### config.mk
export PLATFORM = asap7
export DESIGN_NAME = pc_call_stack
export DESIGN_NICKNAME = d
export VERILOG_FILES = /design/src/rtl/pc_pkg.sv /design/src/rtl/return_stack.sv /design/src/rtl/pc_call_stack.sv
export SDC_FILE = /design/constraint.sdc
export NUM_CORES = 1
export LEC_CHECK = 0
export ABC_AREA = 1
export BUFFER_PORTS_ARGS = -buffer_cell BUFx2_ASAP7_75t_R
export CELL_PAD_IN_SITES_DETAIL_PLACEMENT = 0
export CELL_PAD_IN_SITES_GLOBAL_PLACEMENT = 2
export CORE_ASPECT_RATIO = 1.75
export CORE_UTILIZATION = 30
export CORNER = WC
export CTS_CLUSTER_SIZE = 10
export DETAILED_ROUTE_END_ITERATION = 16
export GPL_TIMING_DRIVEN = 0
export MAX_ROUTING_LAYER = M5
export PLACE_DENSITY = 0.74
export RECOVER_POWER = 100
export SYNTH_ARGS = -nofsm -noshare
export SYNTH_HDL_FRONTEND = slang
export SYNTH_HIERARCHICAL = 1
export SYNTH_MINIMUM_KEEP_SIZE = 0
export SYNTH_SLANG_ARGS = --single-unit
### constraint.sdc
# times in ps, capacitances in fF
create_clock -name Clock -period 670 [get_ports Clock]
set_input_delay 134 -clock Clock [delete_from_list [all_inputs] [get_ports Clock]]
set_output_delay 134 -clock Clock [all_outputs]
set_load 2 [all_outputs]
### src/rtl/pc_pkg.sv
// Package: pc_pkg
// Purpose: shared types and the per-cycle operation decode for the fetch-stage
//          program counter with its return-address stack.
// Contents:
//   pc_op_t        - the single operation the PC performs in a given cycle
//   pc_prio_decode - collapses the control-decode enable strobes into one op,
//                    applying the fixed priority
//                    Stall > Load > Call > Return > Offset > increment
package pc_pkg;

    typedef enum logic [2:0] {
        PC_HOLD   = 3'd0,
        PC_LOAD   = 3'd1,
        PC_CALL   = 3'd2,
        PC_RET    = 3'd3,
        PC_OFFSET = 3'd4,
        PC_INC    = 3'd5
    } pc_op_t;

    // Exactly one op wins per cycle; lower-priority enables are dropped, so
    // they can never cause a stray push or pop.
    function automatic pc_op_t pc_prio_decode(
        input logic stall,
        input logic load_en,
        input logic call_en,
        input logic ret_en,
        input logic offset_en
    );
        pc_op_t op;
        if (stall)          op = PC_HOLD;
        else if (load_en)   op = PC_LOAD;
        else if (call_en)   op = PC_CALL;
        else if (ret_en)    op = PC_RET;
        else if (offset_en) op = PC_OFFSET;
        else                op = PC_INC;
        return op;
    endfunction

endpackage

### src/rtl/return_stack.sv
// Module: return_stack
// Purpose: circular LIFO of return addresses. A push when full overwrites the
//          oldest entry (the write pointer already points at it) and keeps the
//          depth at DEPTH. The top entry is read combinationally from the
//          pointer so a pop completes in the same cycle it is requested.
// Ports:
//   clk, rst_n  - clock, asynchronous active-low reset (pointer and depth only)
//   push, pop   - one-cycle strobes; caller never asserts both, and never pops
//                 when empty
//   din         - address to push
//   top         - most recently pushed valid entry
//   depth       - number of valid entries, 0..DEPTH
//   full, empty - decoded from the registered depth
module return_stack #(
    parameter int DEPTH = 8,
    parameter int WIDTH = 16
) (
    input  logic                     clk,
    input  logic                     rst_n,
    input  logic                     push,
    input  logic                     pop,
    input  logic [WIDTH-1:0]         din,
    output logic [WIDTH-1:0]         top,
    output logic [$clog2(DEPTH):0]   depth,
    output logic                     full,
    output logic                     empty
);

    localparam int PW = $clog2(DEPTH);
    localparam int DW = PW + 1;

    logic [WIDTH-1:0] mem_q [DEPTH];
    logic [PW-1:0]    wr_ptr_q, wr_ptr_d;
    logic [DW-1:0]    depth_q, depth_d;

    assign full  = (depth_q == DW'(DEPTH));
    assign empty = (depth_q == '0);
    assign depth = depth_q;
    assign top   = mem_q[wr_ptr_q - PW'(1)];

    always_comb begin
        wr_ptr_d = wr_ptr_q;
        depth_d  = depth_q;
        if (push) begin
            wr_ptr_d = wr_ptr_q + PW'(1);
            depth_d  = full ? depth_q : depth_q + DW'(1);
        end else if (pop && !empty) begin
            wr_ptr_d = wr_ptr_q - PW'(1);
            depth_d  = depth_q - DW'(1);
        end
    end

    always_ff @(posedge clk or negedge rst_n) begin
        if (!rst_n) begin
            wr_ptr_q <= '0;
            depth_q  <= '0;
        end else begin
            wr_ptr_q <= wr_ptr_d;
            depth_q  <= depth_d;
        end
    end

    // Storage is intentionally not reset; depth alone defines validity.
    always_ff @(posedge clk) begin
        if (push) begin
            mem_q[wr_ptr_q] <= din;
        end
    end

endmodule

### src/rtl/pc_call_stack.sv
// Module: pc_call_stack
// Purpose: fetch-stage program counter with load, signed relative branch,
//          call/return through an integrated return-address stack, stall and
//          default increment. All outputs are registered or decoded from
//          registers; there is no combinational input-to-output path.
// Ports:
//   Clock, nReset  - rising-edge clock, asynchronous active-low reset
//   Stall          - hold PC, stack and flags (ClearErrors still honoured)
//   LoadEnable     - PC <= LoadValue
//   CallEnable     - push PC+1, PC <= LoadValue
//   ReturnEnable   - PC <= stack top and pop
//   OffsetEnable   - PC <= PC + sign-extended Offset
//   ClearErrors    - clear the sticky Overflow/Underflow flags
//   Offset         - signed relative branch offset
//   LoadValue      - jump/call target
//   CounterValue   - current PC
//   StackDepth     - valid stack entries
//   StackEmpty/Full- decoded from StackDepth
//   Overflow       - sticky: call while full
//   Underflow      - sticky: return while empty
module pc_call_stack
    import pc_pkg::*;
#(
    parameter int               WIDTH        = 16,
    parameter int               OFFSET_WIDTH = 9,
    parameter int               DEPTH        = 8,
    parameter logic [WIDTH-1:0] RESET_VALUE  = '0
) (
    input  logic                           Clock,
    input  logic                           nReset,
    input  logic                           Stall,
    input  logic                           LoadEnable,
    input  logic                           CallEnable,
    input  logic                           ReturnEnable,
    input  logic                           OffsetEnable,
    input  logic                           ClearErrors,
    input  logic signed [OFFSET_WIDTH-1:0] Offset,
    input  logic [WIDTH-1:0]               LoadValue,
    output logic [WIDTH-1:0]               CounterValue,
    output logic [$clog2(DEPTH):0]         StackDepth,
    output logic                           StackEmpty,
    output logic                           StackFull,
    output logic                           Overflow,
    output logic                           Underflow
);

    localparam int EXT = WIDTH - OFFSET_WIDTH;

    pc_op_t           op;
    logic [WIDTH-1:0] pc_q, pc_d;
    logic [WIDTH-1:0] pc_inc;
    logic [WIDTH-1:0] offset_ext;
    logic             ovf_q, ovf_d;
    logic             unf_q, unf_d;
    logic             ovf_set, unf_set;
    logic             stk_push, stk_pop;
    logic [WIDTH-1:0] stk_top;
    logic             stk_full, stk_empty;

    assign op         = pc_prio_decode(Stall, LoadEnable, CallEnable,
                                       ReturnEnable, OffsetEnable);
    assign pc_inc     = pc_q + WIDTH'(1);
    assign offset_ext = {{EXT{Offset[OFFSET_WIDTH-1]}}, Offset};

    always_comb begin
        pc_d     = pc_q;
        stk_push = 1'b0;
        stk_pop  = 1'b0;
        ovf_set  = 1'b0;
        unf_set  = 1'b0;
        case (op)
            PC_HOLD:   pc_d = pc_q;
            PC_LOAD:   pc_d = LoadValue;
            PC_CALL: begin
                pc_d     = LoadValue;
                stk_push = 1'b1;
                ovf_set  = stk_full;
            end
            PC_RET: begin
                // An empty-stack return behaves like a plain increment.
                if (stk_empty) begin
                    pc_d    = pc_inc;
                    unf_set = 1'b1;
                end else begin
                    pc_d    = stk_top;
                    stk_pop = 1'b1;
                end
            end
            PC_OFFSET: pc_d = pc_q + offset_ext;
            default:   pc_d = pc_inc;
        endcase
    end

    // A new error in the same cycle as ClearErrors wins.
    assign ovf_d = (ovf_q & ~ClearErrors) | ovf_set;
    assign unf_d = (unf_q & ~ClearErrors) | unf_set;

    always_ff @(posedge Clock or negedge nReset) begin
        if (!nReset) begin
            pc_q  <= RESET_VALUE;
            ovf_q <= 1'b0;
            unf_q <= 1'b0;
        end else begin
            pc_q  <= pc_d;
            ovf_q <= ovf_d;
            unf_q <= unf_d;
        end
    end

    return_stack #(
        .DEPTH (DEPTH),
        .WIDTH (WIDTH)
    ) u_return_stack (
        .clk   (Clock),
        .rst_n (nReset),
        .push  (stk_push),
        .pop   (stk_pop),
        .din   (pc_inc),
        .top   (stk_top),
        .depth (StackDepth),
        .full  (stk_full),
        .empty (stk_empty)
    );

    assign CounterValue = pc_q;
    assign StackEmpty   = stk_empty;
    assign StackFull    = stk_full;
    assign Overflow     = ovf_q;
    assign Underflow    = unf_q;

endmodule
==> impl_metrics.py, run 1 <==
metrics = {
    "sta": {
        "rsz0062_at_grt": "no",
        "finalCritPeriodShare_pct": 89.1,
        "hold_viol_final": 0,
        "fin_worst_skew_ps": 11.1,
        "drv_slew": 0,
        "setup_viol": 0,
        "fin_ws_ps": 73.1,
        "fmax_mhz": 1680,
        "tightest_slew_ps": 188,
        "setup_tns_ps": 0,
        "post-route-min-period_ps": 597,
        "slew_headroom_pct": 41.3,
        "worst_hold_slack_ps": 32.0,
    },
    "routing": {
        "ant_nets": 0,
        "dr_wl_m4_um": 105,
        "vias": 8985,
        "wl_m3_um": 2180,
        "dr.pass1.iters": 4,
        "routed_wl_um": 3540,
        "m2_length_um": 1180,
        "drc": 0,
        "wl_per_cell_um": 2.69,
        "drt_iter0_markers": 120,
        "via_per_inst": 6.82,
    },
    "final_layout": {
        "fillers": 2133,
        "fin_util_pct": 34.2,
        "syn_to_final_growth_pct": 13.0,
        "nets": 1137,
        "diodes": 0,
        "layout-drive-gt1-share_pct": 23.0,
        "final_area_um2": 146,
    },
    "run_status": {
        "outcome": "finished clean",
    },
    "global_route": {
        "grt_pass1_wl_um": 5120,
        "overflow": 0,
        "grt_pass1_vias": 8423,
        "grt_max_degree": 26,
        "grtUsageTotal_pct": 10.7,
    },
    "yosys": {
        "synthSimpleGateAreaFrac_pct": 24.3,
        "synth_seq_cells": 153,
        "synth_fa_ha_area_share_pct": 0.315,
        "ys_types": 43,
        "synth_comb_area_leader": "compound AO/OA/AOI/OAI gates",
        "ys_top_cells_by_area": "DFFHQNx1 29%, AO21x1 11%, NOR2x1 10%",
        "ys_warn_count": 33,
        "postSynth.asyncResetShare_pct": 16.3,
        "syn_inst": 1005,
        "yosys_most_used_dff": "DFFHQNx1",
        "ys_seq_area_share_pct": 36.2,
        "synth_top_area_share_pct": 28.8,
        "syn-cell-area_um2": 129,
        "syn_avg_cell_area_um2": 0.129,
        "yosysTopAreaCell": "DFFHQNx1",
        "synthXorXnorAreaFrac_pct": 4.36,
        "synth_compound_gate_area_share_pct": 26.7,
    },
    "critical_path": {
        "max_stage_delay_ps": 132,
        "crit_type": "flop to flop",
        "cpMostUsedCell": "NOR2x1",
        "cpMaxStageDelayCell": "DFFASRHQNx1",
        "crit_path_end_kind": "flop",
        "path_buf_inv": 1,
        "critPathTopFamily": "simple AND/OR/NAND/NOR gates",
        "cp.arrival_ps": 672,
        "startpoint_type": "flop",
        "path_cells": "BUFx2 -> NOR2x1 -> NAND2x1 -> NOR3x1 -> NOR2x1 -> AOI221x1 -> AOI21x1",
        "critPathRequiredTime_ps": 745,
        "cp_max_fo": 9,
    },
    "floorplanning": {
        "die_x_um": 17.7,
        "dieHeight_um": 29.5,
        "ioPinCount": 57,
        "dieArea_um2": 522,
        "start_util_pct": 30.3,
        "fp.coreArea_um2": 427,
        "rows": 101,
    },
    "worst_hold_path": {
        "hp-class": "input port to flop",
    },
    "clock_network": {
        "cts-htree-levels": 4,
        "cts_hold_buf": 0,
        "cts_tree": "built",
        "numCtsBuffers": 17,
        "cts.clk_slew.worst_paths_ps": 19,
        "clk_path_buf_depth": 2,
        "cts_root_buffer": "BUFx8",
        "numClockSinks": 153,
        "cts_setup_buffers": 0,
        "cts-resized-gates": 0,
        "clk_latency_ps": 116,
    },
    "power": {
        "p_leak_nw": 1530,
        "vdd_drop_max_v": 0.00310,
        "powerDensity_mw_per_mm2": 9260,
    },
    "place": {
        "dp_worst_setup_slack_ps": 82.5,
        "dp_hpwl_um": 2770,
        "finalWeightedCongestion": 0.629,
        "dpl_cell_area_um2": 140,
        "numPortBuffers": 55,
    },
    "flow_run": {
        "maxCapViolCount": 0,
    },
}
==> cells by family (layout without fill, tap and decap cells) <==
group,after synthesis,in the layout
AO/OA/AOI/OAI,323,323
XOR/XNOR,35,35
adder cells (fa/ha/maj),2,2
buffers and inverters,153,240
flip-flops,153,153
other,2,25
AND/OR/NAND/NOR,337,337
==> flip-flops by register name (all words and copies together), names as in the netlist <==
| signal | flops |
|---|---|
| u_return_stack/depth | 4 |
| Underflow | 1 |
| u_return_stack/mem_q | 128 |
| u_return_stack/wr_ptr_q | 3 |
| CounterValue | 16 |
| Overflow | 1 |
==> placed cells by master (no fill, tap or decap), types with 3 or more instances in the layout <==
cell type | synthesis | routed
DFFHQNx1 | 128 | 128
BUFx8 | 0 | 3
XNOR2x2 | 3 | 3
DFFASRHQNx1 | 25 | 25
AOI21x1 | 45 | 45
NAND2x1 | 59 | 61
AOI211x1 | 4 | 4
AOI221x1 | 6 | 6
BUFx16f | 0 | 16
BUFx6f | 8 | 6
AND4x1 | 17 | 17
INVx2 | 7 | 3
OA22x2 | 17 | 17
AND2x2 | 19 | 19
INVx3 | 4 | 4
OR3x1 | 66 | 66
BUFx2 | 29 | 101
OR2x2 | 4 | 4
BUFx10 | 0 | 4
BUFx3 | 16 | 7
OA21x2 | 24 | 24
AOI22x1 | 20 | 20
NOR2x1 | 150 | 153
INVx1 | 78 | 86
TIEHIx1 | 2 | 25
AND3x1 | 4 | 9
AO21x1 | 160 | 160
OAI21x1 | 42 | 42
XOR2x2 | 30 | 30
==> where the power goes <==
part | internal [W] | switching [W] | total [W]
combinational | 0.000290 | 0.000326 | 0.000617
sequential | 0.000390 | 0.0000719 | 0.000463
clock | 0.000178 | 0.0000956 | 0.000274
==> stage by stage <==
stage                     cells  power (W)
after floorplan            1028   0.000977
after global placement     1285    0.00109
after detailed placement   1285    0.00109
after CTS                  1317    0.00137
after global routing       1317    0.00140
final                      1317    0.00135
==> Yosys cell counts, drive strengths merged, types with 6 or more instances <==
cell,count
OAI21,42
NAND2,63
AOI21,45
INV,93
BUF,60
XOR2,32
NOR2,154
OR3,66
AND3,9
AOI22,20
DFFASRHQN,25
OA22,17
AO21,160
AOI221,6
AND4,17
DFFHQN,128
AND2,19
OA21,24
==> layer usage <==
| metal | global-route usage [%] | vias to the layer above | part of all wire, % |
|---|---|---|---|
| M2 | 14.3 | 5124 | 33 |
| M5 | 1.87 | 0 | 2.1 |
| M3 | 21.4 | 285 | 62 |
| M6 | - | 0 | 0 |
| M7 | - | - | 0 |
| M4 | 1.36 | 48 | 3.0 |
| M1 | - | 3528 | - |
==> final cells by class <==
| type | count | area (µm²) | share of cell area [%] |
|---|---|---|---|
| clock inverters | 6 | 0.554 | 0.379 |
| plain buffers | 60 | 5.34 | 3.65 |
| clock buffers | 26 | 7.06 | 4.83 |
| inverters | 93 | 4.33 | 2.96 |
| repair buffers | 55 | 4.01 | 2.74 |
| well taps | 202 | 5.89 | 4.03 |
| flip-flops and latches | 153 | 46.8 | 32.0 |
| tie cells | 25 | 1.09 | 0.748 |
| multi-input cells | 697 | 71.2 | 48.7 |
==> path summary, 6_finish.rpt <==
check / startpoint / to / slack [ps] / cells after the start
setup / recovery: CounterValue[0] / CounterValue[8] / 73 / 7
hold / removal: ClearErrors / Underflow / 32 / 2
setup reg to reg: CounterValue[0] / CounterValue[8] / 73 / 7
hold reg to reg: Underflow / Underflow / 83 / 1
max in group asynchronous: nReset / CounterValue[9] / 562 / 1
min in group asynchronous: nReset / u_return_stack/depth[1] / 50 / 1
(Power assumes the default switching activity.)
==> run 2: changes to the inputs <==
--- a/config.mk
+++ b/config.mk
@@ -16,7 +16,7 @@
 export DETAILED_ROUTE_END_ITERATION = 16
 export GPL_TIMING_DRIVEN = 0
 export MAX_ROUTING_LAYER = M5
-export PLACE_DENSITY = 0.74
+export PLACE_DENSITY = 0.67
 export RECOVER_POWER = 100
 export SYNTH_ARGS = -nofsm -noshare
 export SYNTH_HDL_FRONTEND = slang
==> impl_metrics.py, run 2 (same netlist as run 1, synthesis figures left out) <==
metrics = {
    "final_layout": {
        "layout_commonest_cell": "AO21x1",
        "regMostFlops": "u_return_stack/mem_q",
        "largest_reg_flops": 128,
        "layout-drive-gt1-share_pct": 22.9,
        "fillers": 2111,
        "syn_to_final_growth_pct": 13.0,
        "fin_util_pct": 34.2,
        "nets": 1137,
        "diodes": 0,
        "mostFrequentLayoutCells": "160 x AO21x1, 153 x NOR2x1, 128 x DFFHQNx1",
    },
    "worst_hold_path": {
        "hp-class": "input port to flop",
    },
    "flow_run": {
        "maxCapViolCount": 0,
    },
    "floorplanning": {
        "start_util_pct": 30.3,
        "ioPinCount": 57,
        "dieArea_um2": 522,
        "dieHeight_um": 29.5,
        "rows": 101,
        "fp.coreArea_um2": 427,
        "die_x_um": 17.7,
    },
    "sta": {
        "rsz0062_at_grt": "no",
        "slew_headroom_pct": 39.2,
        "fmax_mhz": 1640,
        "finalCritPeriodShare_pct": 91.2,
        "setup_tns_ps": 0,
        "hold_viol_final": 0,
        "setup_viol": 0,
        "fin_worst_skew_ps": 10.3,
        "drv_slew": 0,
        "post-route-min-period_ps": 611,
        "tightest_slew_ps": 195,
    },
    "routing": {
        "routed_wl_um": 3770,
        "dr.pass1.iters": 3,
        "dr_wl_m4_um": 100,
        "drc": 0,
        "wl_m3_um": 2320,
        "vias": 9058,
        "ant_nets": 0,
        "wl_per_cell_um": 2.86,
        "via_per_inst": 6.88,
        "m2_length_um": 1270,
        "drt_iter0_markers": 137,
    },
    "critical_path": {
        "critPathRequiredTime_ps": 771,
        "crit_type": "flop to flop",
        "cp_max_fo": 10,
        "path_buf_inv": 4,
        "path_cells": "BUFx2 -> NAND2x1 -> BUFx6f -> XOR2x2 -> INVx1 -> BUFx12f -> OAI21x1 -> AO21x1 -> AO21x1 -> OA21x2",
        "startpoint_type": "flop",
        "max_stage_delay_ps": 96,
        "cpMostUsedCell": "AO21x1",
        "critPathTopFamily": "buffers and inverters",
        "crit_path_end_kind": "flop",
        "cpMaxStageDelayCell": "INVx1",
        "cp.arrival_ps": 712,
    },
    "clock_network": {
        "numClockSinks": 153,
        "cts_tree": "built",
        "cts-resized-gates": 0,
        "cts_root_buffer": "BUFx8",
        "clk_latency_ps": 115,
        "cts.clk_slew.worst_paths_ps": 20,
        "cts-htree-levels": 4,
        "numCtsBuffers": 17,
        "clk_path_buf_depth": 2,
        "cts_hold_buf": 0,
        "cts_setup_buffers": 0,
    },
    "global_route": {
        "grt_pass1_vias": 8579,
        "grtUsageTotal_pct": 11.4,
        "grt_max_degree": 26,
        "overflow": 0,
        "grt_pass1_wl_um": 5390,
    },
    "place": {
        "dp_hpwl_um": 2950,
        "finalWeightedCongestion": 0.618,
        "numPortBuffers": 55,
    },
    "power": {
        "vdd_drop_max_v": 0.00255,
        "p_leak_nw": 1530,
        "powerDensity_mw_per_mm2": 9300,
    },
    "run_status": {
        "outcome": "finished clean",
    },
}
==> run 2: changes by cell type in the layout (fill, tap and decap cells not counted), moves of 2 or more <==
cell and delta:
INVx5 +3, INVx4 -2, INVx6 -2, BUFx8 -2, BUFx3 -2, BUFx2 +3
==> run 2: worst paths after layout <==
check,slack [ps],from,to,cells after the start
worst min register to register,84,Underflow,Underflow,1
worst min-delay path,34,ClearErrors,Underflow,2
min in group asynchronous,52,nReset,u_return_stack/depth[2],1
max in group asynchronous,560,nReset,CounterValue[9],1
worst max-delay path,59,u_return_stack/wr_ptr_q[0],CounterValue[7],10
worst max register to register,59,u_return_stack/wr_ptr_q[0],CounterValue[7],10
==> run 2: final cells by class <==
class / instances / area (µm²) / area share, %
plain buffers: 60 / 5.35 / 3.66
clock buffers: 26 / 7.09 / 4.85
clock inverters: 6 / 0.554 / 0.379
inverters: 93 / 4.27 / 2.92
multi-input cells: 697 / 71.2 / 48.7
flip-flops and latches: 153 / 46.8 / 32.0
well taps: 202 / 5.89 / 4.03
tie cells: 25 / 1.09 / 0.748
repair buffers: 55 / 4.01 / 2.74
==> run 2: routing by layer <==
| layer | GRT usage (%) | up-vias | part of all wire (%) |
|---|---|---|---|
| M1 | - | 3528 | - |
| M2 | 15.4 | 5195 | 34 |
| M3 | 22.8 | 280 | 62 |
| M4 | 1.22 | 55 | 2.7 |
| M5 | 2.03 | 0 | 1.9 |
| M6 | - | 0 | 0 |
| M7 | - | - | 0 |
==> run 2: where the power goes <==
part	leakage [nW]	switching, W	internal (W)
combinational	889	0.000331	0.000290
sequential	479	0.0000712	0.000390
clock	162	0.0000958	0.000180
total	1530	0.000498	0.000860
==> run 2: stage by stage <==
step	power [W]	hold slack [ps]	cells	instance area, µm²	setup WS (ps)
2_1_floorplan	0.000977	79.5	1028	130	151
3_3_place_gp	0.00110	83.1	1285	140	78.8
3_5_place_dp	0.00110	83.9	1285	140	77.8
4_1_cts	0.00137	29.7	1317	148	96.0
5_1_grt	0.00140	27.0	1317	146	42.5
6_report	0.00136	33.9	1317	146	58.9
==> run 3: changes to the inputs <==
--- a/config.mk
+++ b/config.mk
@@ -10,13 +10,13 @@
 export CELL_PAD_IN_SITES_DETAIL_PLACEMENT = 0
 export CELL_PAD_IN_SITES_GLOBAL_PLACEMENT = 2
 export CORE_ASPECT_RATIO = 1.75
-export CORE_UTILIZATION = 30
+export CORE_UTILIZATION = 25
 export CORNER = WC
 export CTS_CLUSTER_SIZE = 10
 export DETAILED_ROUTE_END_ITERATION = 16
 export GPL_TIMING_DRIVEN = 0
 export MAX_ROUTING_LAYER = M5
-export PLACE_DENSITY = 0.67
+export PLACE_DENSITY = 0.58
 export RECOVER_POWER = 100
 export SYNTH_ARGS = -nofsm -noshare
 export SYNTH_HDL_FRONTEND = slang
==> impl_metrics.py, run 3 (same netlist as run 1, synthesis figures left out) <==
metrics = {
    "run_status": {
        "outcome": "finished clean",
    },
    "clock_network": {
        "cts-resized-gates": 0,
        "cts_tree": "built",
        "cts.clk_slew.worst_paths_ps": 19,
        "cts-htree-levels": 4,
        "clk_latency_ps": 117,
        "clk_path_buf_depth": 2,
        "cts_setup_buffers": 0,
        "cts_root_buffer": "BUFx8",
        "numCtsBuffers": 17,
        "cts_hold_buf": 0,
        "numClockSinks": 153,
    },
    "final_layout": {
        "syn_to_final_growth_pct": 14.3,
        "nets": 1137,
        "layout-drive-gt1-share_pct": 22.9,
        "largest_reg_flops": 128,
        "diodes": 0,
        "regMostFlops": "u_return_stack/mem_q",
        "mostFrequentLayoutCells": "160 x AO21x1, 153 x NOR2x1, 128 x DFFHQNx1",
        "fin_util_pct": 28.7,
        "layout_commonest_cell": "AO21x1",
        "finalNonFillerCells": 1337,
    },
    "routing": {
        "routed_wl_um": 3990,
        "via_per_inst": 6.73,
        "drt_iter0_markers": 104,
        "dr.pass1.iters": 4,
        "wl_per_cell_um": 2.98,
        "drc": 0,
        "ant_nets": 0,
        "vias": 9004,
    },
    "global_route": {
        "grt_pass1_wl_um": 5610,
        "grtUsageTotal_pct": 10.3,
        "grt_max_degree": 26,
        "overflow": 0,
        "grt_pass1_vias": 8448,
    },
    "critical_path": {
        "crit_type": "flop to flop",
        "critPathRequiredTime_ps": 772,
        "cp.arrival_ps": 701,
        "path_cells": "BUFx2 -> NAND2x1 -> BUFx6f -> XOR2x2 -> INVx1 -> BUFx12f -> OAI21x1 -> AO21x1 -> AO21x1 -> OA21x2",
        "cpMostUsedCell": "AO21x1",
        "cp_max_fo": 10,
        "path_buf_inv": 4,
        "startpoint_type": "flop",
        "cpMaxStageDelayCell": "INVx1",
        "crit_path_end_kind": "flop",
        "max_stage_delay_ps": 95,
        "critPathTopFamily": "buffers and inverters",
    },
    "sta": {
        "slew_headroom_pct": 37.3,
        "hold_viol_final": 0,
        "worst_hold_slack_ps": 34.4,
        "fmax_mhz": 1670,
        "setup_tns_ps": 0,
        "fin_ws_ps": 70.8,
        "fin_worst_skew_ps": 10.1,
        "setup_viol": 0,
        "drv_slew": 0,
        "finalCritPeriodShare_pct": 89.4,
        "rsz0062_at_grt": "no",
        "post-route-min-period_ps": 599,
        "tightest_slew_ps": 201,
    },
    "place": {
        "dp_hpwl_um": 3120,
        "numPortBuffers": 55,
        "place_inst": 1305,
        "dp_worst_setup_slack_ps": 78.8,
        "finalWeightedCongestion": 0.646,
    },
    "flow_run": {
        "maxCapViolCount": 0,
    },
    "floorplanning": {
        "ioPinCount": 57,
        "rows": 111,
        "dieArea_um2": 616,
        "die_x_um": 19.2,
        "start_util_pct": 25.1,
        "dieHeight_um": 32.1,
        "fp.coreArea_um2": 515,
    },
    "power": {
        "p_leak_nw": 1550,
        "vdd_drop_max_v": 0.00299,
        "powerDensity_mw_per_mm2": 9430,
    },
    "worst_hold_path": {
        "hp-class": "input port to flop",
    },
}
## run 3: cell count changes in the layout (fill, tap and decap cells not counted)
cell | before | now
BUFx10 | 3 | 4
BUFx2 | 104 | 99
BUFx24 | 2 | 4
BUFx3 | 5 | 7
CKINVDCx5p33 | 0 | 1
INVx3 | 4 | 3
INVx5 | 4 | 3
INVx6 | 0 | 1
## run 3: area by class of cell
type | count | area, µm²
Fill cell | 2466 | 367
Multi-Input combinational cell | 697 | 71.2
Sequential cell | 153 | 46.8
Clock buffer | 26 | 7.99
Tap cell | 222 | 6.47
Buffer | 60 | 5.34
Inverter | 93 | 4.27
Timing Repair Buffer | 55 | 4.01
Tie cell | 25 | 1.09
Clock inverter | 6 | 0.816
## run 3: final timing paths
check | startpoint | end | slack (ps) | cells past startpoint
max in group asynchronous | nReset | CounterValue[12] | 559 | 1
min reg2reg | Underflow | Underflow | 84 | 1
min | ClearErrors | Underflow | 34 | 2
max | u_return_stack/wr_ptr_q[0] | CounterValue[7] | 71 | 10
max reg2reg | u_return_stack/wr_ptr_q[0] | CounterValue[7] | 71 | 10
min in group asynchronous | nReset | u_return_stack/depth[2] | 50 | 1
## run 3: stage by stage
stage | power, W | instance area [µm²]
after floorplan | 0.000977 | 130
after global placement | 0.00110 | 141
after detailed placement | 0.00111 | 141
after CTS | 0.00141 | 150
after global routing | 0.00144 | 148
final | 0.00140 | 148
## run 3: report_power, final
part | switching, W | internal, W
clock network | 0.000102 | 0.000206
logic | 0.000334 | 0.000290
registers | 0.0000712 | 0.000390
total | 0.000508 | 0.000886
## run 3: per-layer routing
layer  routed length [µm]  vias up  GRT usage [%]
M7                      0        -              -
M1                      -     3528              -
M4                     91       48           1.08
M6                      0        0              -
M5                     64        0           1.63
M2                   1320     5200           13.7
M3                   2510      228           20.9
